<file path="config.mk">
export PLATFORM = ihp-sg13g2
export DESIGN_NAME = level_shift_to_pulse
export DESIGN_NICKNAME = d
export VERILOG_FILES = /design/src/rtl/level_shift_to_pulse.sv
export SDC_FILE = /design/constraint.sdc
export NUM_CORES = 1
export LEC_CHECK = 0
export BUFFER_PORTS_ARGS = -buffer_cell sg13g2_buf_1
export CORE_UTILIZATION = 25
export DETAILED_ROUTE_END_ITERATION = 16
export PLACE_DENSITY = 0.49
export SKIP_LAST_GASP = 1
export SLEW_MARGIN = 10
export SYNTH_ARGS = -nofsm -noshare
export SYNTH_HDL_FRONTEND = slang
export SYNTH_SLANG_ARGS = --single-unit
</file>
<file path="constraint.sdc">
create_clock -name clkin -period 1.75 [get_ports clkin]
set_clock_uncertainty 0.05 [all_clocks]
set_input_delay 0 -clock clkin [delete_from_list [all_inputs] [get_ports clkin]]
set_output_delay 0 -clock clkin [all_outputs]
set_load 0.03 [all_outputs]
</file>
<file path="src/rtl/level_shift_to_pulse.sv">
// level_shift_to_pulse
//   Receive-side decoder for the detector toggle encoding. Each encoded line
//   is synchronized into the clkin domain. In shift mode, every level
//   transition becomes a single-cycle pulse on det. In pass-through mode,
//   det follows the synchronized level. Events are counted per channel with
//   saturation and a sticky overflow flag. coinc marks an event on every
//   channel on the same edge. Outputs are blanked for BLANK clocks after
//   reset and after every change of the effective mode.
//
// Ports
//   clkin         sole clock, rising edge
//   rstn          asynchronous active-low reset
//   encoded       encoded channel lines (asynchronous to clkin)
//   decodeAsShift mode request (asynchronous): 1 = toggle decode, 0 = level pass
//   clr_counts    single-cycle strobe: clear counts and overflow flags
//   det           decoded pulses (shift mode) or levels (pass-through mode)
//   coinc         1-cycle pulse when all channels see an event on the same edge
//   decshft       synchronized mode in effect
//   counts        per-channel counters; channel i at [i*CNT_W +: CNT_W]
//   overflow      sticky per-channel saturation flags
`timescale 1ns/1ps
module level_shift_to_pulse #(
  parameter int NCH   = 2,
  parameter int CNT_W = 16,
  parameter int BLANK = 4
) (
  input  logic                 clkin,
  input  logic                 rstn,
  input  logic [NCH-1:0]       encoded,
  input  logic                 decodeAsShift,
  input  logic                 clr_counts,
  output logic [NCH-1:0]       det,
  output logic                 coinc,
  output logic                 decshft,
  output logic [NCH*CNT_W-1:0] counts,
  output logic [NCH-1:0]       overflow
);

  localparam int              BW         = $clog2(BLANK + 1);
  localparam logic [BW-1:0]   BLANK_LAST = BW'(BLANK - 1);
  localparam logic [CNT_W-1:0] CNT_MAX   = '1;

  typedef enum logic {ST_BLANK, ST_RUN} state_t;

  logic [NCH-1:0] s1_reg, s2_reg, s3_reg;
  logic [2:0]     mode_sr_reg;
  logic           decshft_reg;
  state_t         state_reg, state_next;
  logic [BW-1:0]  blank_cnt_reg, blank_cnt_next;
  logic [NCH-1:0] det_reg, det_next;
  logic           coinc_reg, coinc_next;
  logic [NCH-1:0] ev;
  logic           mode_change;
  logic           count_en;

  // Synchronizers and history. s3 follows s2 in every state, so a line
  // that is steady across BLANK cannot create an edge when RUN resumes.
  always_ff @(posedge clkin or negedge rstn) begin
    if (!rstn) begin
      s1_reg      <= '0;
      s2_reg      <= '0;
      s3_reg      <= '0;
      mode_sr_reg <= '0;
      decshft_reg <= 1'b0;
    end else begin
      s1_reg      <= encoded;
      s2_reg      <= s1_reg;
      s3_reg      <= s2_reg;
      mode_sr_reg <= {mode_sr_reg[1:0], decodeAsShift};
      decshft_reg <= mode_sr_reg[2];
    end
  end

  always_ff @(posedge clkin or negedge rstn) begin
    if (!rstn) begin
      state_reg     <= ST_BLANK;
      blank_cnt_reg <= '0;
      det_reg       <= '0;
      coinc_reg     <= 1'b0;
    end else begin
      state_reg     <= state_next;
      blank_cnt_reg <= blank_cnt_next;
      det_reg       <= det_next;
      coinc_reg     <= coinc_next;
    end
  end

  always_comb begin
    // Toggle decode in shift mode, rising edge of the level otherwise.
    ev             = decshft_reg ? (s2_reg ^ s3_reg) : (s2_reg & ~s3_reg);
    mode_change    = (mode_sr_reg[2] != decshft_reg);
    state_next     = state_reg;
    blank_cnt_next = blank_cnt_reg;
    det_next       = '0;
    coinc_next     = 1'b0;
    count_en       = 1'b0;
    if (mode_change) begin
      // The mode switches on this edge; ev was decoded with the old mode,
      // so nothing is reported and blanking restarts.
      state_next     = ST_BLANK;
      blank_cnt_next = '0;
    end else begin
      case (state_reg)
        ST_BLANK: begin
          if (blank_cnt_reg == BLANK_LAST) begin
            state_next     = ST_RUN;
            blank_cnt_next = '0;
          end else begin
            blank_cnt_next = blank_cnt_reg + 1'b1;
          end
        end
        ST_RUN: begin
          det_next   = decshft_reg ? ev : s2_reg;
          coinc_next = &ev;
          count_en   = 1'b1;
        end
        default: begin
          state_next     = ST_BLANK;
          blank_cnt_next = '0;
        end
      endcase
    end
  end

  genvar gi;
  generate
    for (gi = 0; gi < NCH; gi++) begin : g_ch
      logic [CNT_W-1:0] cnt_reg;
      logic             ovf_reg;

      // clr_counts has priority over a same-edge event; that event is lost.
      always_ff @(posedge clkin or negedge rstn) begin
        if (!rstn) begin
          cnt_reg <= '0;
          ovf_reg <= 1'b0;
        end else if (clr_counts) begin
          cnt_reg <= '0;
          ovf_reg <= 1'b0;
        end else if (count_en && ev[gi]) begin
          if (cnt_reg == CNT_MAX) ovf_reg <= 1'b1;
          else                    cnt_reg <= cnt_reg + 1'b1;
        end
      end

      assign counts[gi*CNT_W +: CNT_W] = cnt_reg;
      assign overflow[gi]              = ovf_reg;
    end
  endgenerate

  assign det     = det_reg;
  assign coinc   = coinc_reg;
  assign decshft = decshft_reg;

endmodule

</file>
# Yosys cells after proc, flatten, opt, wreduce, memory -nomap -nowiden
# Cells that the tools add are included.
# word_totals
mem_bits_rw,0
latch_bits,0
romBits,0
regBits,51
memories,0
# op_classes
multipliers,0
n_div,0
magnitude_cmp,0
n_shift,0
reduce_logical,11
n_mux,26
addsub,3
n_bitwise,3
eq_ne,7
# ops
operator,n
$mux W16,6
$add A16 B1 Y16 const B,2
$eq A16 B16 Y1 const B,2
$mux W1,13
$reduce_and A2 Y1,5
$mux W3,3
$mux W2,4
$reduce_bool A2 Y1,4
$ne A2 B2 Y1 const B,2
$add A3 B1 Y3 const B,1
$eq A3 B2 Y1 const B,1
$and A2 B2 Y2,1
$logic_and A1 B1 Y1,2
$ne A2 B1 Y1 const B,1
$not A2 Y2,1
$xor A2 B2 Y2,1
$ne A1 B1 Y1,1

# Depth between registers and ports, before layout
# Gate-level depths: netlist (run 1).
# logic_depth
depth_word,6
mapped_depth,6

# Worst setup path after synthesis (run 1)
# OpenSTA, ideal clock, no wires.
# synth_timing
path_kind,register to register
start,register decshft_reg (netlist: decshft)
end,register g_ch[1].cnt_reg[10]
setup_ps,122
path_slack_ps,406
n_path_buf,1
stages_incl_launch_ff,7
arrival_time_ps,1172
cell_sequence,dfrbpq_1 -> xnor2_1 -> a22oi_1 -> nand3b_1 -> buf_1 -> nor4_1 -> mux2_1
# synth_via
elab_chain_len,5
word_cells_on_any_way,6
cone_classes,eq/ne (1); mux (2); reduce/logical (3)
# synth_rtl
item,line,source
from (decl),47,logic decshft_reg;
from (signal assigned),70,decshft_reg <= mode_sr_reg[2];
$ne A1 B1 Y1,91,mode_change = (mode_sr_reg[2] != decshft_reg);
$mux W1,97,if (mode_change) begin
$logic_and A1 B1 Y1 *,139,end else if (count_en && ev[gi]) begin
$reduce_bool A2 Y1 (no line) *,n/a,
$reduce_and A2 Y1 (no line) *,n/a,
to (signal assigned),141,else cnt_reg <= cnt_reg + 1'b1;
to (decl),128,logic [CNT_W-1:0] cnt_reg;
# Every way passes the cells marked *; elsewhere a longest branch is shown, timed or not.
# A chain may end at the register's enable or synchronous reset.

# Final worst setup path (run 1)
# layout_timing
start,register decshft_reg (netlist: decshft)
end,register g_ch[1].cnt_reg[11]
# Same word-level chain as after synthesis.

==> out/qor.csv, run 1 <==
metric,value,unit
IO buf count,43,
final hold vios,0,
Worst Max-Slew Pin Slew,0.3446,ns
"Distinct cells, synth",26,
row count,35,
Die H,169.5,µm
GRT overflow,0,
gr usage total,4.150,%
top-count cell post-synth,dfrbpq_1,
Compound-Gate Fraction of Synth Area,5.016,%
top_reg_cell synth,dfrbpq_1,
Tmin final,1.468,ns
Die Area,28720,µm²
post-synth top area cell,dfrbpq_1,
CP max FO,7,
R2R Path Start,decshft,
vias after detailed routing,1916,
Die W,169.5,µm
Max Root-Sink Buffers,2,
Tcrit/Tclk final,83.86,%
syn_area_per_cell,17.65,µm²
Synth area leaders,"dfrbpq_1, mux2_1, nor2_1",
initial antenna violation count,0,
crit start category,flop,
CP Cell Sequence,xnor2_1 > a22oi_1 > nand3b_1 > nor3_1 > mux2_1,
pre-CTS WS,0.2588,ns
Critical Path RT,1.82,ns
area grow syn2layout,12.97,%
cts bufs inserted,9,
share of post-route cells with drive strength above 1,4.308,%
CTS sink count,51,
leak pwr,0.8007,µW
first-pass GRT wire length,13400,µm
Largest register FFs,32,
drt drc,0,
# diodes,0,
Commonest cells post-synth,"dfrbpq_1, nor2_1, nor2b_1, mux2_1, nor3_1",
TritonRoute pass-1 iters,4,
Synth Register Bits,51,
Min-Delay Path Class,input port to asynchronous set/reset pin,
Post-CTS Resized,0,
R2R cell count,5,
Root Driver,buf_4,
worst setup margin,0.2824,ns
Critical-path top delay cell,nand3b_1,
TNS Setup,0,ns
vias in the first global route,2047,
Post-Syn Nets,262,
max cap viols,0,
Detailed Route WL,8182,µm
WL per Instance,25.18,µm
outcome,completed,
Via density,5.895,
max-fanout violation count,0,
CTS tree,built,
Core Box Area,17720,µm²
fin. max-slew vios,0,
count of final setup violators,0,
VDD IR max,3.890,mV
mux cell area share after synthesis,7.226,%
max incr delay on CP,0.27,ns
CP top delay family,simple AND/OR/NAND/NOR gates,
H-tree Lvls,3,
Post-CTS Hold Fix Bufs,3,
RSZ-0062 raised after global routing,no,
GP Congestion,0.4792,
nets@finish,328,
Max Fclk,681.4,MHz
sequential cell area fraction in the yosys report,55.28,%
crit path kind,flop to flop,
Metal2 Use GR,10.36,%
WP buf/inv,0,
R2R Setup Slk,0.28,ns
Mapped Area,4520,µm²
gr busiest metal,Metal2,
share of the synthesized area in the top cell type,55.28,%
crit path DAT,1.54,ns
post-synthesis xor/xnor area fraction,1.285,%
main combinational cell family by area after synthesis,simple AND/OR/NAND/NOR gates,
Simple-Gate Fraction of Synth Area,27.66,%
TAP cells,0,
Slew HR,86.26,%
Top-Level Pins,44,
R2R Path End,g_ch[1].cnt_reg[11],
pin count of the biggest net entering global routing,9,
Clock Latency Late Sink,0.23,ns
yosys warns,1,
total setup buffers inserted after CTS,0,
Initial Util,25.51,%
WP depth,5,
post-synthesis instance total,256,
"CTS clk-pin slew, worst paths",0.05,ns
Metal4 Use GR,0,%
ANT nets after route,0,
dpl hpwl,6432,µm
Setup crit end kind,flop,
pwr/cell area,426.7,nW/µm²
GRT Metal3 Usage,6.639,%
initial drt markers,77,
[through the flow]
step,hold WS [ns],utilization (%),total power [µW],area (µm²),std cells
final,0.01713,28.82,2179,5106,325
after global routing,0.0007472,28.82,2263,5106,325
after CTS,0.01450,28.82,2202,5106,325
after detailed placement,0.03910,27.65,1742,4899,308
after global placement,0.03823,27.65,1740,4899,308
after floorplan,-0.01777,-,1698,4520,256
[power breakdown]
| part | switching, µW | internal (µW) |
|---|---|---|
| logic | 66.6 | 38.9 |
| registers | 15.6 | 1600 |
| clock network | 257 | 198 |
| total | 340 | 1840 |
[worst register-to-register path, stage by stage, from the launching register on]
cell and delay [ns]:
dfrbpq_1 0.25, xnor2_1 0.18, a22oi_1 0.19, nand3b_1 0.27, nor3_1 0.21, mux2_1 0.20
[area by class of cell]
class                      count  area, µm²
inverter                      13      70.76
clock buffer                   9      130.6
clock inverter                 5      27.22
fill                        1202      12610
sequential                    51       2498
timing repair buffer          67      517.1
multi-input combinational    180       1862
[cells by family (layout without fill, tap and decap cells)]
logic type | Yosys count | in the layout
buf+inv | 25 | 94
simple gates | 136 | 136
mux | 18 | 18
compound gates | 22 | 22
xor+xnor | 4 | 4
flops | 51 | 51
[cell usage in the layout (no fill, tap or decap)]
cell type      instances
buf_4                  9
nor3_1                16
o21ai_1                3
mux2_1                18
nand3b_1               2
buf_1                 62
or2_1                  1
nor3_2                 2
nor2_1                37
and2_1                12
and3_1                 6
nand2b_1               2
nor4_1                 4
dlygate4sd3_1          3
nand4_1                7
xor2_1                 1
a221oi_1               4
and4_1                 6
a21oi_1               12
a22oi_1                3
nand3_1                5
dfrbpq_1              51
xnor2_1                3
nand2_1               14
inv_1                 18
buf_2                  2
nor4_2                 1
nor2b_1               21
[metal layers]
| metal | vias up | routed length, µm |
|---|---|---|
| Metal3 | 15 | 3689 |
| Metal5 | - | 6 |
| Metal1 | 1058 | - |
| Metal4 | 2 | 38 |
| Metal2 | 841 | 4448 |
[how the worst max path moves through the flow]
stage | from | end | slack, ns
floorplan | decshft | g_ch[1].cnt_reg[10] | 0.41
global placement | decshft | g_ch[1].cnt_reg[13] | 0.34
detailed placement | decshft | g_ch[1].cnt_reg[13] | 0.26
CTS | decshft | g_ch[1].cnt_reg[13] | 0.25
global route | decshft | g_ch[1].cnt_reg[13] | 0.13
finish | decshft | g_ch[1].cnt_reg[11] | 0.28
Power figures use the tool's default switching activity.
==> run 2, diff against run 1 <==
ABC_AREA = 1   (was not set)
PLACE_DENSITY = 0.5   (was 0.49)
clock period = 1.3 ns   (was 1.75 ns; I/O delays follow)
==> run 2 against run 1 <==
Worst setup slack worse by 0.58 ns. Combinational power up 42%. The flow now finishes with violations (setup timing). Clock-buffer cell count up 2. Final cell count is 42% higher. Register-to-register slack worse by 0.58 ns. Routed wire length grew 16%. Area after synthesis increased by 3.0%.
==> out/qor.csv, run 2 <==
metric,value,unit
"commonest cells after routing, fill and taps aside","buf_1, nand2_1, inv_1",
Critical Path RT,1.37,ns
post-synth top area cell,dfrbpq_1,
TritonRoute pass-1 iters,4,
post-synthesis xor/xnor area fraction,0.3118,%
sequential cell area fraction in the yosys report,53.66,%
gr usage total,4.589,%
Worst setup startpoint,g_ch[1].cnt_reg[1],
total power,2953,µW
first-pass GRT wire length,15240,µm
leak pwr,0.7622,µW
Clock Latency Late Sink,0.23,ns
IO buf count,43,
fin. max-slew vios,0,
count of final setup violators,34,
CTS tree,built,
yosys warns,1,
Synth Register Bits,51,
initial antenna violation count,0,
failing checks,setup timing,
Worst Max-Slew Pin Slew,0.2390,ns
dpl hpwl,7170,µm
crit start category,flop,
RSZ-0062 raised after global routing,yes,
Finished Cell Area,5973,µm²
Compound-Gate Fraction of Synth Area,3.196,%
worst setup margin,-0.2951,ns
pre-CTS WS,-0.3140,ns
R2R Setup Slk,-0.30,ns
Initial Util,25.91,%
Max Fclk,626.9,MHz
WP depth,12,
crit path capture,g_ch[1].cnt_reg[13],
R2R Path Start,g_ch[1].cnt_reg[1],
main combinational cell family by area after synthesis,simple AND/OR/NAND/NOR gates,
GRT overflow,0,
Die W,171.5,µm
max-fanout violation count,0,
nets@finish,463,
post-place instance area,5454,µm²
Min-Delay Path Class,input port to flop,
H-tree Lvls,3,
critical path's most frequent cell,nand2_2,
utilization after layout,33.24,%
R2R Path End,g_ch[1].cnt_reg[13],
Tmin final,1.595,ns
Root Driver,buf_4,
Top-Level Pins,44,
Detailed Route WL,9459,µm
share of the synthesized area in the top cell type,53.66,%
"CTS clk-pin slew, worst paths",0.05,ns
max incr delay on CP,0.20,ns
Die H,171.5,µm
filler instances,1238,
CP Cell Sequence,nand2_2 > nor3_2 > nand4_1 > nor3_2 > nand4_1 > nor3_2 > nand3_1 > nand2_2 > nand2_2 > buf_2 > nand2_2 > nand2_1,
WP buf/inv,1,
row count,35,
TAP cells,0,
syn_area_per_cell,14.83,µm²
Commonest cells post-synth,"nand2_1, dfrbpq_1, inv_1, nor2_1, nand3_1",
# diodes,0,
outcome,"complete, but fails checks",
ANT nets after route,0,
"commonest non-fill, non-tap cell in the layout",buf_1,
vias after detailed routing,2412,
cts bufs inserted,9,
max cap viols,0,
Core Box Area,17970,µm²
Mapped Area,4656,µm²
Setup crit end kind,flop,
Largest register FFs,32,
share of post-route cells with drive strength above 1,16.02,%
Critical-path top delay cell,dfrbpq_2,
CP max FO,5,
top_reg_cell synth,dfrbpq_1,
Post-Syn Nets,320,
GP Congestion,0.4743,
Tcrit/Tclk final,122.7,%
Max Root-Sink Buffers,2,
top-count cell post-synth,nand2_1,
vias in the first global route,2464,
crit path kind,flop to flop,
drt drc,0,
pwr/cell area,494.4,nW/µm²
CP top delay family,simple AND/OR/NAND/NOR gates,
mux cell area share after synthesis,0,%
CTS sink count,51,
Slew HR,90.47,%
post-synthesis instance total,314,
pin count of the biggest net entering global routing,9,
initial drt markers,109,
crit path DAT,1.67,ns
Die Area,29400,µm²
VDD IR max,5.219,mV
"Distinct cells, synth",20,
final hold vios,0,
Simple-Gate Fraction of Synth Area,34.41,%
area grow syn2layout,28.29,%
Synth area leaders,"dfrbpq_1, nand2_1, nand3_1",
WL per Instance,20.47,µm
Via density,5.221,
R2R cell count,12,
-- run 2: cell types whose count changed after synthesis, sizes merged, moves of 6 or more --
cell   delta
and2     -12
and3      -6
and4      -6
inv      +33
mux2     -18
nand2    +60
nand3    +28
nor2b    -16
nor3     +14
-- run 2: cell families after synthesis --
kind of cell	Yosys count
buffers and inverters	56
DFF	51
AOI/OAI and AO/OA	16
xor gates and xnor gates	1
and+or+nand+nor	190
-- run 2: final cells by class --
type / count / area, µm² / area share [%]
Multi-Input combinational cell: 207 / 1867 / 31.26
Timing Repair Buffer: 142 / 1165 / 19.50
Clock inverter: 5 / 27.22 / 0.4557
Inverter: 46 / 255.8 / 4.283
Clock buffer: 11 / 145.2 / 2.430
Sequential cell: 51 / 2513 / 42.07
-- run 2: what timing repair did --
action / CTS / global route
resized for setup: 17 / 16
endpoints found under the setup margin: 34 / 34
endpoints found under the hold margin: 3 / 0
pin swaps: 1 / 2
hold buffers: 3 / 0
setup buffers: 14 / 5
-- run 2: where the power goes --
| part | switching [µW] | internal (µW) | total, µW |
|---|---|---|---|
| clock network | 358 | 285 | 643 |
| logic | 94.6 | 56.8 | 151 |
| registers | 11.1 | 2150 | 2160 |
-- run 2: worst min-delay path by stage --
stage	startpoint	to	slack (ns)	cells after the start
finish	clr_counts	g_ch[1].cnt_reg[3]	0.07	4
global route	clr_counts	g_ch[1].cnt_reg[5]	0.07	4
CTS	clr_counts	g_ch[1].cnt_reg[3]	0.07	4
detailed placement	encoded[1]	s1_reg[1]	0.03	1
global placement	encoded[1]	s1_reg[1]	0.03	1
floorplan	decodeAsShift	mode_sr_reg[0]	-0.02	0
-- run 2: worst min-delay path, delay by kind of cell --
kind                   cells  cell delay, ns
AND/OR/NAND/NOR            3            0.16
buffers and inverters      1            0.15
-- run 2: through the flow --
stage                     hold slack [ns]  cells  TNS, ns
final                             0.06918    462   -8.392
after detailed placement          0.03380    426   -7.789
after global placement            0.03494    426   -6.577
after floorplan                  -0.01777    314   -11.15
after CTS                         0.06689    459   -8.159
after global routing              0.07467    462   -14.23
-- run 2: metal layers --
layer,up-vias,track usage [%],wire (µm)
Metal1,1332,-,-
Metal5,-,0,0
Metal3,35,7.309,4227
Metal4,0,0.1238,224
Metal2,1045,11.34,5007
==> run 3, diff against run 2 <==
GPL_TIMING_DRIVEN = 0   (was not set)
PLACE_DENSITY = 0.49   (was 0.5)
clock period = 2 ns   (was 1.3 ns; I/O delays follow)
==> run 3 against run 2 <==
The run now ends clean. Routed wire length increased by 0.13%. Utilization shrank 2.9 points. Global-route usage hardly changed. Clock-buffer cell count down 2. Fmax shrank 12%. Sequential share of layout area rose by 3.9 points. Register-to-register slack gained 0.49 ns. First-iteration DRC count fell by 26%. Critical path type unchanged.
==> out/qor.csv, run 3 (synthesis gave the netlist of run 2 again) <==
metric,value,unit
IO buf count,43,
"commonest cells after routing, fill and taps aside","buf_1, nand2_1, inv_1",
gr usage total,4.595,%
leak pwr,0.7905,µW
vias in the first global route,2252,
RSZ-0062 raised after global routing,yes,
final hold vios,0,
ANT nets after route,0,
pin count of the biggest net entering global routing,9,
Via density,5.435,
filler instances,1253,
GP Congestion,0.4735,
Die W,171.5,µm
Critical Path RT,2.07,ns
GRT overflow,0,
max cap viols,0,
H-tree Lvls,3,
critical path's most frequent cell,nor3_2,
hold wc startpoint,clr_counts,
"commonest non-fill, non-tap cell in the layout",buf_1,
total power,1907,µW
Tcrit/Tclk final,90.36,%
Slew HR,85.10,%
share of post-route cells with drive strength above 1,8.313,%
CP Cell Sequence,nand2_2 > nor3_2 > nand4_1 > nor3_2 > nand4_1 > nor3_2 > nand3_1 > nand2_2 > buf_8 > buf_4 > nand3_1 > nand2_1,
Top-Level Pins,44,
fin. max-slew vios,0,
nets@finish,412,
dpl hpwl,7195,µm
first-pass GRT wire length,14860,µm
crit start category,flop,
crit path kind,flop to flop,
VDD IR max,7.289,mV
initial antenna violation count,0,
R2R Path Start,g_ch[0].cnt_reg[0],
max incr delay on CP,0.22,ns
Initial Util,25.91,%
pre-CTS WS,-0.2953,ns
count of final setup violators,0,
TritonRoute pass-1 iters,4,
Min-Delay Path Class,input port to flop,
Max Root-Sink Buffers,2,
CTS tree,built,
Detailed Route WL,9471,µm
# diodes,0,
drt drc,0,
area grow syn2layout,17.11,%
outcome,completed,
Worst setup startpoint,g_ch[0].cnt_reg[0],
Root Driver,buf_4,
worst setup margin,0.1929,ns
Clock Latency Late Sink,0.24,ns
Critical-path top delay cell,dfrbpq_2,
Max Fclk,553.4,MHz
crit path DAT,1.87,ns
Largest register FFs,32,
Worst Max-Slew Pin Slew,0.3737,ns
Core Box Area,17970,µm²
Die Area,29400,µm²
utilization after layout,30.34,%
WL per Instance,23.16,µm
"CTS clk-pin slew, worst paths",0.05,ns
cts bufs inserted,9,
row count,35,
Setup crit end kind,flop,
pwr/cell area,349.7,nW/µm²
initial drt markers,81,
CP max FO,8,
Die H,171.5,µm
Tmin final,1.807,ns
vias after detailed routing,2223,
max-fanout violation count,0,
TAP cells,0,
CTS sink count,51,
==> run 3: cell types whose count changed in the layout (fill, tap and decap cells not counted), moves of 2 or more <==
cell      before  now
a21oi_1        7   11
a21oi_2        4    0
buf_1        122   79
buf_2         14    3
buf_4          9   11
dfrbpq_1      43   48
dfrbpq_2       8    3
inv_1         48   50
inv_2          3    1
nand2_1       54   68
nand2_2       20    6
nor2_1        36   38
nor2_2         2    0
==> run 3: worst paths after layout <==
kind	slack [ns]	cells past startpoint	endpoint
max	0.19	12	g_ch[0].cnt_reg[0]
min	0.04	5	g_ch[0].cnt_reg[1]
max reg2reg	0.19	12	g_ch[0].cnt_reg[0]
min reg2reg	0.15	0	s2_reg[0]
max in group asynchronous	1.37	4	s3_reg[0]
min in group asynchronous	0.20	3	g_ch[1].cnt_reg[8]
==> run 3: layer usage <==
layer	up-vias	global-route usage [%]	wire, µm
Metal2	955	11.31	5207
Metal1	1236	-	-
Metal5	-	0	0
Metal4	0	0	120
Metal3	32	7.453	4143
==> run 3: worst max-delay path, delay by kind of cell, from the launching register on <==
kind	cells	cell delay [ns]
buffers and inverters	2	0.20
DFF	1	0.22
and+or+nand+nor	10	1.22
==> run 3: repair_timing <==
action,in CTS,in global routing
endpoints found under the hold margin,3,0
setup buffers,7,11
hold buffers,3,0
pin swaps,5,10
setup endpoints to repair,20,23
resized for setup,1,7
==> run 3: area by class of cell <==
class,count,area [µm²],area share [%]
flip-flops and latches,51,2504,45.92
multi-input cells,207,1765,32.38
repair buffers,81,633.2,11.61
inverters,46,252.2,4.626
plain buffers,10,139.7,2.562
clock buffers,9,130.6,2.396
clock inverters,5,27.22,0.4992
==> run 3: where the power goes <==
group          switching [µW]  total [µW]  internal [µW]
clock                     236         411            174
sequential               7.88        1400           1400
combinational            61.2        92.9           31.7
total                     305        1910           1600
==> run 3: metrics by stage <==
| stage | hold WS (ns) | TNS [ns] | cells | cell area [µm²] |
|---|---|---|---|---|
| 4_1_cts | 0.02232 | 0 | 398 | 5352 |
| 5_1_grt | 0.02642 | -0.008025 | 409 | 5452 |
| 2_1_floorplan | -0.01777 | 0 | 314 | 4656 |
| 6_report | 0.03503 | 0 | 409 | 5452 |
| 3_5_place_dp | 0.03385 | -3.749 | 374 | 5091 |
| 3_3_place_gp | 0.03421 | -0.3858 | 357 | 4968 |
